$ cat config.mk
export PLATFORM = ihp-sg13g2
export DESIGN_NAME = param_mem_loader
export DESIGN_NICKNAME = d
export VERILOG_FILES = /design/src/rtl/param_mem_loader.sv
export SDC_FILE = /design/constraint.sdc
export NUM_CORES = 1
export LEC_CHECK = 0
export ABC_AREA = 1
export BUFFER_PORTS_ARGS = -buffer_cell sg13g2_buf_2
export CELL_PAD_IN_SITES_DETAIL_PLACEMENT = 1
export CELL_PAD_IN_SITES_GLOBAL_PLACEMENT = 1
export CORE_MARGIN = 20
export CORE_UTILIZATION = 40
export CTS_BUF_LIST = sg13g2_buf_4 sg13g2_buf_8 sg13g2_buf_16
export CTS_CLUSTER_DIAMETER = 120
export DETAILED_ROUTE_END_ITERATION = 10
export GPL_ROUTABILITY_DRIVEN = 0
export GPL_TIMING_DRIVEN = 1
export PLACE_DENSITY_LB_ADDON = 0.1
export SYNTH_ARGS = -nofsm -noshare
export SYNTH_HDL_FRONTEND = slang
export SYNTH_SLANG_ARGS = --single-unit
$ cat constraint.sdc
create_clock -name clk -period 2.2 [get_ports clk]
set_clock_uncertainty 0.2 [all_clocks]
set_input_delay 0.11 -clock clk [delete_from_list [all_inputs] [get_ports clk]]
set_output_delay 0.11 -clock clk [all_outputs]
set_load 0.02 [all_outputs]
$ cat src/rtl/param_mem_loader.sv
// param_mem_loader: framed byte-stream loader for the shared parameter RAM.
// Parses SYNC/address/length header, writes payload, checks range and checksum.
module param_mem_loader #(
    parameter int         ADDR_WIDTH = 14,
    parameter int         MEM_DEPTH  = 13514,
    parameter logic [7:0] SYNC_BYTE  = 8'hA5
) (
    input  logic                  clk,
    input  logic                  rst,
    input  logic [7:0]            in_data,
    input  logic                  in_valid,
    output logic                  in_ready,
    input  logic                  mem_lock,
    output logic                  mem_wr_en,
    output logic [ADDR_WIDTH-1:0] mem_wr_addr,
    output logic [7:0]            mem_wr_data,
    output logic                  busy,
    output logic                  done,
    output logic [1:0]            status
);

    typedef enum logic [3:0] {
        S_IDLE,
        S_ADDR_HI,
        S_ADDR_LO,
        S_LEN_HI,
        S_LEN_LO,
        S_CHECK,
        S_PAYLOAD,
        S_CHECKSUM,
        S_DISCARD,
        S_REPORT
    } state_t;

    state_t                state;
    logic [7:0]            hi_byte;
    logic [ADDR_WIDTH-1:0] start_addr;
    logic [15:0]           length;
    logic [ADDR_WIDTH-1:0] wr_ptr;
    logic [16:0]           remaining;
    logic [7:0]            sum;
    logic [16:0]           range_end;
    logic                  accept;

    // CHECK and REPORT are the two bubble states; the lock blocks every state.
    assign in_ready  = !rst && !mem_lock && (state != S_CHECK) && (state != S_REPORT);
    assign accept    = in_valid && in_ready;
    assign busy      = (state != S_IDLE);
    assign range_end = 17'(start_addr) + 17'(length);

    always_ff @(posedge clk) begin
        if (rst) begin
            state       <= S_IDLE;
            hi_byte     <= '0;
            start_addr  <= '0;
            length      <= '0;
            wr_ptr      <= '0;
            remaining   <= '0;
            sum         <= '0;
            mem_wr_en   <= 1'b0;
            mem_wr_addr <= '0;
            mem_wr_data <= '0;
            done        <= 1'b0;
            status      <= 2'd0;
        end else begin
            mem_wr_en <= 1'b0;
            done      <= 1'b0;
            case (state)
                S_IDLE: begin
                    if (accept && in_data == SYNC_BYTE) begin
                        sum       <= '0;
                        remaining <= '0;
                        state     <= S_ADDR_HI;
                    end
                end
                S_ADDR_HI: begin
                    if (accept) begin
                        hi_byte <= in_data;
                        state   <= S_ADDR_LO;
                    end
                end
                S_ADDR_LO: begin
                    // Only the low ADDR_WIDTH bits of the 16-bit address are kept.
                    if (accept) begin
                        start_addr <= ADDR_WIDTH'({hi_byte, in_data});
                        state      <= S_LEN_HI;
                    end
                end
                S_LEN_HI: begin
                    if (accept) begin
                        hi_byte <= in_data;
                        state   <= S_LEN_LO;
                    end
                end
                S_LEN_LO: begin
                    if (accept) begin
                        length <= {hi_byte, in_data};
                        state  <= S_CHECK;
                    end
                end
                S_CHECK: begin
                    wr_ptr <= start_addr;
                    if (range_end > 17'(MEM_DEPTH)) begin
                        remaining <= 17'(length) + 17'd1;
                        state     <= S_DISCARD;
                    end else begin
                        remaining <= 17'(length);
                        state     <= (length != 16'd0) ? S_PAYLOAD : S_CHECKSUM;
                    end
                end
                S_PAYLOAD: begin
                    if (accept) begin
                        mem_wr_en   <= 1'b1;
                        mem_wr_addr <= wr_ptr;
                        mem_wr_data <= in_data;
                        wr_ptr      <= wr_ptr + 1'b1;
                        sum         <= sum + in_data;
                        remaining   <= remaining - 17'd1;
                        if (remaining == 17'd1) begin
                            state <= S_CHECKSUM;
                        end
                    end
                end
                S_CHECKSUM: begin
                    if (accept) begin
                        status <= (in_data == sum) ? 2'd0 : 2'd1;
                        done   <= 1'b1;
                        state  <= S_REPORT;
                    end
                end
                S_DISCARD: begin
                    // Swallows the rest of a rejected frame, checksum byte included.
                    if (accept) begin
                        remaining <= remaining - 17'd1;
                        if (remaining == 17'd1) begin
                            status <= 2'd2;
                            done   <= 1'b1;
                            state  <= S_REPORT;
                        end
                    end
                end
                S_REPORT: begin
                    state <= S_IDLE;
                end
                default: begin
                    state <= S_IDLE;
                end
            endcase
        end
    end

endmodule
==> results of run 1 <==
-- path summary, 6_finish.rpt --
check             slack (ns)            end  cells after the start    startpoint
setup / recovery       -0.09  remaining[16]                     29  remaining[0]
hold / removal        -0.002           done                      5      in_valid
setup reg to reg       -0.09  remaining[16]                     29  remaining[0]
hold reg to reg         0.10      status[0]                      2     status[0]
-- power breakdown --
| part | total [W] | internal [W] | switching (W) |
|---|---|---|---|
| Clock | 0.00169 | 0.00110 | 0.000593 |
| Combinational | 0.00228 | 0.00104 | 0.00124 |
| Sequential | 0.00309 | 0.00294 | 0.000150 |
-- final cells by class --
| cell class | instances | area share (%) |
|---|---|---|
| clock buffer | 17 | 5.09 |
| multi-input combinational | 577 | 36.9 |
| sequential | 107 | 35.7 |
| tie | 107 | 5.28 |
| clock inverter | 5 | 0.185 |
| timing repair buffer | 214 | 12.4 |
| inverter | 116 | 4.45 |
-- routing by layer --
metal	vias up	track usage (%)
Metal1	3376	-
Metal2	3083	23.5
Metal3	138	13.3
Metal4	0	0.160
Metal5	-	0
-- synthesized netlist by cell type --
cell type and instances:
nand2b_1 6, nand2_1 109, o21ai_1 116, or2_1 2, buf_8 3, a21o_1 4, inv_2 13, dfrbpq_1 107
mux2_1 1, a21oi_1 128, xor2_1 14, nand4_1 10, buf_1 36, nor2b_2 1, and2_1 3, inv_1 103
a221oi_1 12, nor2_1 62, tiehi 1, nand2b_2 1, nor3_1 10, nand2_2 9, xnor2_1 7, nor3_2 2
buf_2 5, nand3_1 32, nand3b_1 6, nor2_2 17, and3_1 1, nor2b_1 13, nor4_1 10, a21oi_2 1
-- cells by family (layout without fill, tap and decap cells) --
| family | count (synthesis) | in the layout | share of synthesized area (%) |
|---|---|---|---|
| compound gates | 261 | 261 | 21.2 |
| other cells | 1 | 107 | 0.0629 |
| mux | 1 | 1 | 0.157 |
| simple gates | 294 | 294 | 21.6 |
| xor+xnor | 21 | 21 | 2.64 |
| flops | 107 | 107 | 45.4 |
| buf+inv | 160 | 352 | 8.94 |
-- metrics by stage --
stage	instances	setup slack (ns)	hold WS, ns	util [%]
5_1_grt	1143	-0.269	0.00985	52.2
6_report	1143	-0.0901	-0.00211	52.2
4_1_cts	1150	0.00255	0.0199	51.5
3_3_place_gp	1034	0.00423	0.0822	46.0
3_5_place_dp	1034	-0.114	0.0856	46.0
2_1_floorplan	951	0.185	0.0466	-
-- worst max-delay path: cells and delay by family (launching register included) --
kind	cells	cell delay [ns]
AO/OA/AOI/OAI	2	0.17
buffers and inverters	10	0.44
AND/OR/NAND/NOR	17	1.16
flip-flops	1	0.19
-- flip-flops by register name (all words and copies together) (netlist names) --
signal	flops
remaining	17
done	1
sum	8
state	4
mem_wr_addr	14
hi_byte	8
wr_ptr	14
status	2
mem_wr_en	1
length	16
start_addr	14
mem_wr_data	8
-- repair_timing --
item,CTS,global route
pin swaps,11,28
endpoints found under the hold margin,44,0
hold buffers,9,0
setup buffers,85,20
resized for setup,3,55
endpoints found under the setup margin,5,40
==> out/results.txt, run 1 <==
Cell area power density = 480 nW/µm²
Final TNS setup = -0.376 ns
ANT cells = 0
Clock tree buffer depth = 2
Post-Route WL = 29700 µm
I/O pin count = 40
Commonest non-fill, non-tap cell in the layout = buf_1
Dpl cell area = 13000 µm²
Core Rows = 44
Pin count of the biggest net entering global routing = 17
Run status = finished, violations left
Clk sink count = 107
Clk Tree Root Cell = buf_8
CORE AREA = 28200 µm²
# Taps = 0
Tcrit/Tclk final = 104%
Min Hold Slack = -0.00211 ns
Max-fanout violation count = 1
Via count = 6597
DR vias/cell = 5.77
Crit path top cell by count = nor2_2
Pre-Repair DR Iteration Count = 4
Initial antenna violation count = 0
Synth top area cells = dfrbpq_1 (45%), a21oi_1 (10%), o21ai_1 (9.1%), nand2_1 (6.9%), inv_1 (4.9%)
Port Buffers = 39
RSZ-0062 raised after global routing = true
Initial Util = 41.0%
Max-slew headroom = 78.6%
Final Cell Area = 14700 µm²
DRT iter0 DRCs = 315
Share of cells above drive strength 1 = 14.2%
Startpoint Class = flop
Clk pin slew, worst setup/hold paths = 0.03 ns
Crit path capture type = flop
Skew-Pair Late Insertion Delay = 0.30 ns
DR WL Metal3 = 12200 µm
Synth unique cells = 32
Setup ws final = -0.0901 ns
Syn Area/Cell = 13.7 µm²
Layout Nets = 1152
Syn-to-layout area delta = 27.4%
Global-route usage over all layers = 8.96%
Die width = 210 µm
Static Leak = 795 nW
Ys Warns = 1
CP Class = flop to flop
DRC = 0
Critical path arrival = 2.27 ns
Highest routed metal layer = Metal4
DIE AREA = 44100 µm²
Yosys top cell by area = dfrbpq_1
Total power = 0.00706 W
Final Hold Fails = 1
Worst-Margin Slew = 0.537 ns
Post-synthesis register bit count = 107
TritonCTS Buffers = 17
Routed wl Metal4 = 1020 µm
Wl on Metal2 = 16400 µm
IR drop worst, VDD = 7.50 mV
Cell Area, Synth = 11500 µm²
Vias in the first global route = 6874
Max cap viols = 0
Hpwl dp = 21500 µm
Tmin final = 2.29 ns
WL/cell = 26.0 µm
TritonCTS clock tree = done
Global-route wire length before repair = 45800 µm
Final Max Tran Viols = 0
Leading cell types in the layout, fill and taps excluded = buf_1 (145), a21oi_1 (117), o21ai_1 (116)
CP max-delay cell = dfrbpq_2
CP max stage delay = 0.19 ns
Min-delay worst type = primary input to flop
Setup Viol. Count Final = 10
Fmax = 437 MHz
Die height = 210 µm
Multi-input gate area = 5420 µm²
Grt ovf = 0
CTS H-tree depth = 4
Failing checks = negative hold slack, max-fanout violations, negative setup slack
Critical path fanouts, max = 3
Mapped Cells = 845
Fillers = 2044
Critical path required time = 2.18 ns
Antenna-violating nets left = 0
Post-synthesis sequential area ratio = 45.4%
Synth top area share = 45.4%
FF+latch area = 5250 µm²
No activity file was read; power rests on OpenSTA's default activity.
==> inputs of run 2 (changes only) <==
--- a/config.mk
+++ b/config.mk
@@ -17,6 +17,7 @@
 export GPL_ROUTABILITY_DRIVEN = 0
 export GPL_TIMING_DRIVEN = 1
 export PLACE_DENSITY_LB_ADDON = 0.1
+export REMOVE_ABC_BUFFERS = 1
 export SYNTH_ARGS = -nofsm -noshare
 export SYNTH_HDL_FRONTEND = slang
 export SYNTH_SLANG_ARGS = --single-unit
==> run 2 against run 1 <==
The flow finishes with violations (max-fanout violations, negative setup slack). Register-to-register slack improved by 0.05 ns. First-iteration DRC count is 17% lower. Sequential power hardly changed. Die area unchanged. Hold slack gained 0.030 ns. Total power down 11%. Critical endpoint is now remaining[8]. Worst setup slack improved by 0.048 ns. Count of clock-buffer cells in the layout unchanged. Sequential share of layout area up 0.72 points.
==> out/results.txt, run 2 (synthesis results as in run 1) <==
Run status = finished, violations left
Failing checks = max-fanout violations, negative setup slack
Vias in the first global route = 6472 (-5.8%)
RR Endpoint = remaining[8]
Pre-Repair DR Iteration Count = 4 (unchanged)
Clock tree buffer depth = 2 (unchanged)
ANT cells = 0 (unchanged)
TritonCTS clock tree = done
Clk sink count = 107 (unchanged)
Hpwl dp = 21400 µm (-0.38%)
Commonest non-fill, non-tap cell in the layout = buf_1
Max-fanout violation count = 1 (unchanged)
Share of cells above drive strength 1 = 15.0% (+0.87 points)
Sw frac = 26.4% (-1.7 points)
Pin count of the biggest net entering global routing = 17 (unchanged)
R2r startpoint = length[0]
CTS H-tree depth = 4 (unchanged)
CP Class = flop to flop
Critical path arrival = 2.22 ns (-0.05 ns)
R2r worst-path depth = 20 (-31%)
Startpoint Class = flop
Psw = 0.00166 W (-16%)
Syn-to-layout area delta = 25.1%
TritonCTS Buffers = 17 (unchanged)
Setup ws final = -0.0426 ns (+0.0475 ns)
# Taps = 0 (unchanged)
WHS Endpoint = done
Hold path start = in_valid
Static Leak = 812 nW (+2.2%)
I/O pin count = 40 (unchanged)
Crit path capture type = flop
WHS Path Cells = 5 (unchanged)
Reg power frac = 49.0% (+5.2 points)
Worst-Margin Slew = 0.487 ns (-0.0496 ns)
Final TNS setup = -0.0923 ns (+0.283 ns)
Layout Nets = 1119 (-2.9%)
Pint = 0.00463 W (-8.7%)
Reg with most FFs = remaining
Critical path fanouts, max = 6 (+3)
Initial antenna violation count = 0 (unchanged)
Combinational Power Share = 24.3% (-8.0 points)
Die height = 210 µm (unchanged)
Final Hold Fails = 0 (-1)
DR vias/cell = 5.72 (-0.85%)
Final Max Tran Viols = 0 (unchanged)
WL/cell = 24.7 µm (-4.8%)
Leading cell types in the layout, fill and taps excluded = buf_1 (120), a21oi_1 (118), o21ai_1 (116)
Grt ovf = 0 (unchanged)
R2R setup slack = -0.04 ns (+0.05 ns)
Min-delay worst type = primary input to flop
DRC = 0 (unchanged)
Critical path required time = 2.18 ns (about the same)
Post-Route WL = 27400 µm (-7.5%)
Fillers = 2065 (+1.0%)
RSZ-0062 raised after global routing = true
Skew-Pair Late Insertion Delay = 0.31 ns (about the same)
Tcrit/Tclk final = 102% (-2.2 points)
CORE AREA = 28200 µm² (unchanged)
Biggest regs = remaining x17, length x16
Max cap viols = 0 (unchanged)
Initial Util = 41.0% (unchanged)
Die width = 210 µm (unchanged)
Cell area power density = 436 nW/µm² (-9.1%)
Worst slack, placed = -0.0848 ns (+0.0294 ns)
Max reg flops = 17 (unchanged)
Port Buffers = 39 (unchanged)
Setup Viol. Count Final = 6 (-4)
Clock share of power = 26.6% (+2.7 points)
Global-route wire length before repair = 42200 µm (-7.9%)
Via count = 6352 (-3.7%)
Tmin final = 2.24 ns (-0.0475 ns)
DRT iter0 DRCs = 261 (-17%)
DIE AREA = 44100 µm² (unchanged)
Core Rows = 44 (unchanged)
Clk Tree Root Cell = buf_8
IR drop worst, VDD = 9.34 mV (+24%)
Clk pin slew, worst setup/hold paths = 0.03 ns (about the same)
Max-slew headroom = 80.6% (+2.0 points)
Antenna-violating nets left = 0 (unchanged)
Global-route usage over all layers = 8.14% (-0.82 points)
Fmax = 446 MHz (+2.1%)
## run 2: what timing repair did
action,CTS,global route
gates cloned,0,0
pin swaps,11,30
setup buffers,5,39
endpoints found under the setup margin,14,23
endpoints found under the hold margin,44,0
resized for setup,13,48
hold buffers,9,0
## run 2: critical path: stages (launching register included)
cell	delay, ns
dfrbpq_2	0.19
buf_1	0.08
buf_1	0.08
buf_1	0.07
buf_1	0.15
xnor2_1	0.13
nand3_1	0.10
a21oi_1	0.10
o21ai_1	0.09
nand3_1	0.06
nand3_1	0.14
nand2_2	0.07
nand2_2	0.05
nand2_2	0.04
nand2_2	0.12
nand2_2	0.07
nor2_2	0.06
nand2_2	0.05
buf_1	0.08
nand3_1	0.11
a21oi_1	0.10
## run 2: power by group through the flow
stage / clock network [W] / registers, W / logic, W
after floorplan: 0 / 0.00307 / 0.000957
after global placement: 0 / 0.00310 / 0.00127
after detailed placement: 0 / 0.00311 / 0.00132
after CTS: 0.00172 / 0.00309 / 0.00136
after global routing: 0.00180 / 0.00312 / 0.00171
final: 0.00168 / 0.00309 / 0.00153
## run 2: worst max-delay path by stage
| stage | startpoint | depth (start not counted) | slack, ns | to |
|---|---|---|---|---|
| 6_report | length[0] | 20 | -0.04 | remaining[8] |
| 5_1_grt | length[0] | 20 | -0.20 | remaining[8] |
| 4_1_cts | length[0] | 22 | 0.005 | remaining[10] |
| 3_5_place_dp | start_addr[3] | 23 | -0.08 | remaining[10] |
| 3_3_place_gp | start_addr[2] | 21 | 0.07 | remaining[8] |
| 2_1_floorplan | state[2] | 10 | -1.44 | wr_ptr[10] |
## run 2: metal layers
metal   vias to the layer above  wire [µm]  global-route usage, %  share of wire (%)
Metal2                     2930      15200                   21.2                 55
Metal1                     3309          -                      -                  -
Metal3                      113      11100                   12.2                 41
Metal5                        -          0                      0                  0
Metal4                        0       1080                  0.220                3.9
## run 2: cell type report
| cell class | instances | area [µm²] | share of cell area (%) |
|---|---|---|---|
| Multi-Input combinational cell | 577 | 5440 | 37.6 |
| Sequential cell | 107 | 5260 | 36.4 |
| Timing Repair Buffer | 181 | 1530 | 10.6 |
| Tie cell | 107 | 777 | 5.38 |
| Clock buffer | 17 | 749 | 5.19 |
| Inverter | 116 | 666 | 4.61 |
| Clock inverter | 5 | 27.2 | 0.188 |
## run 2: through the flow
stage / total power [W] / util [%] / hold slack (ns) / cells / area, µm²
after global routing: 0.00662 / 51.3 / 0.0437 / 1110 / 14400
after detailed placement: 0.00443 / 46.1 / 0.0899 / 1037 / 13000
after global placement: 0.00437 / 46.1 / 0.0836 / 1037 / 13000
after floorplan: 0.00402 / - / -0.0373 / 907 / 11900
after CTS: 0.00617 / 49.7 / 0.0111 / 1072 / 14000
final: 0.00630 / 51.3 / 0.0282 / 1110 / 14400
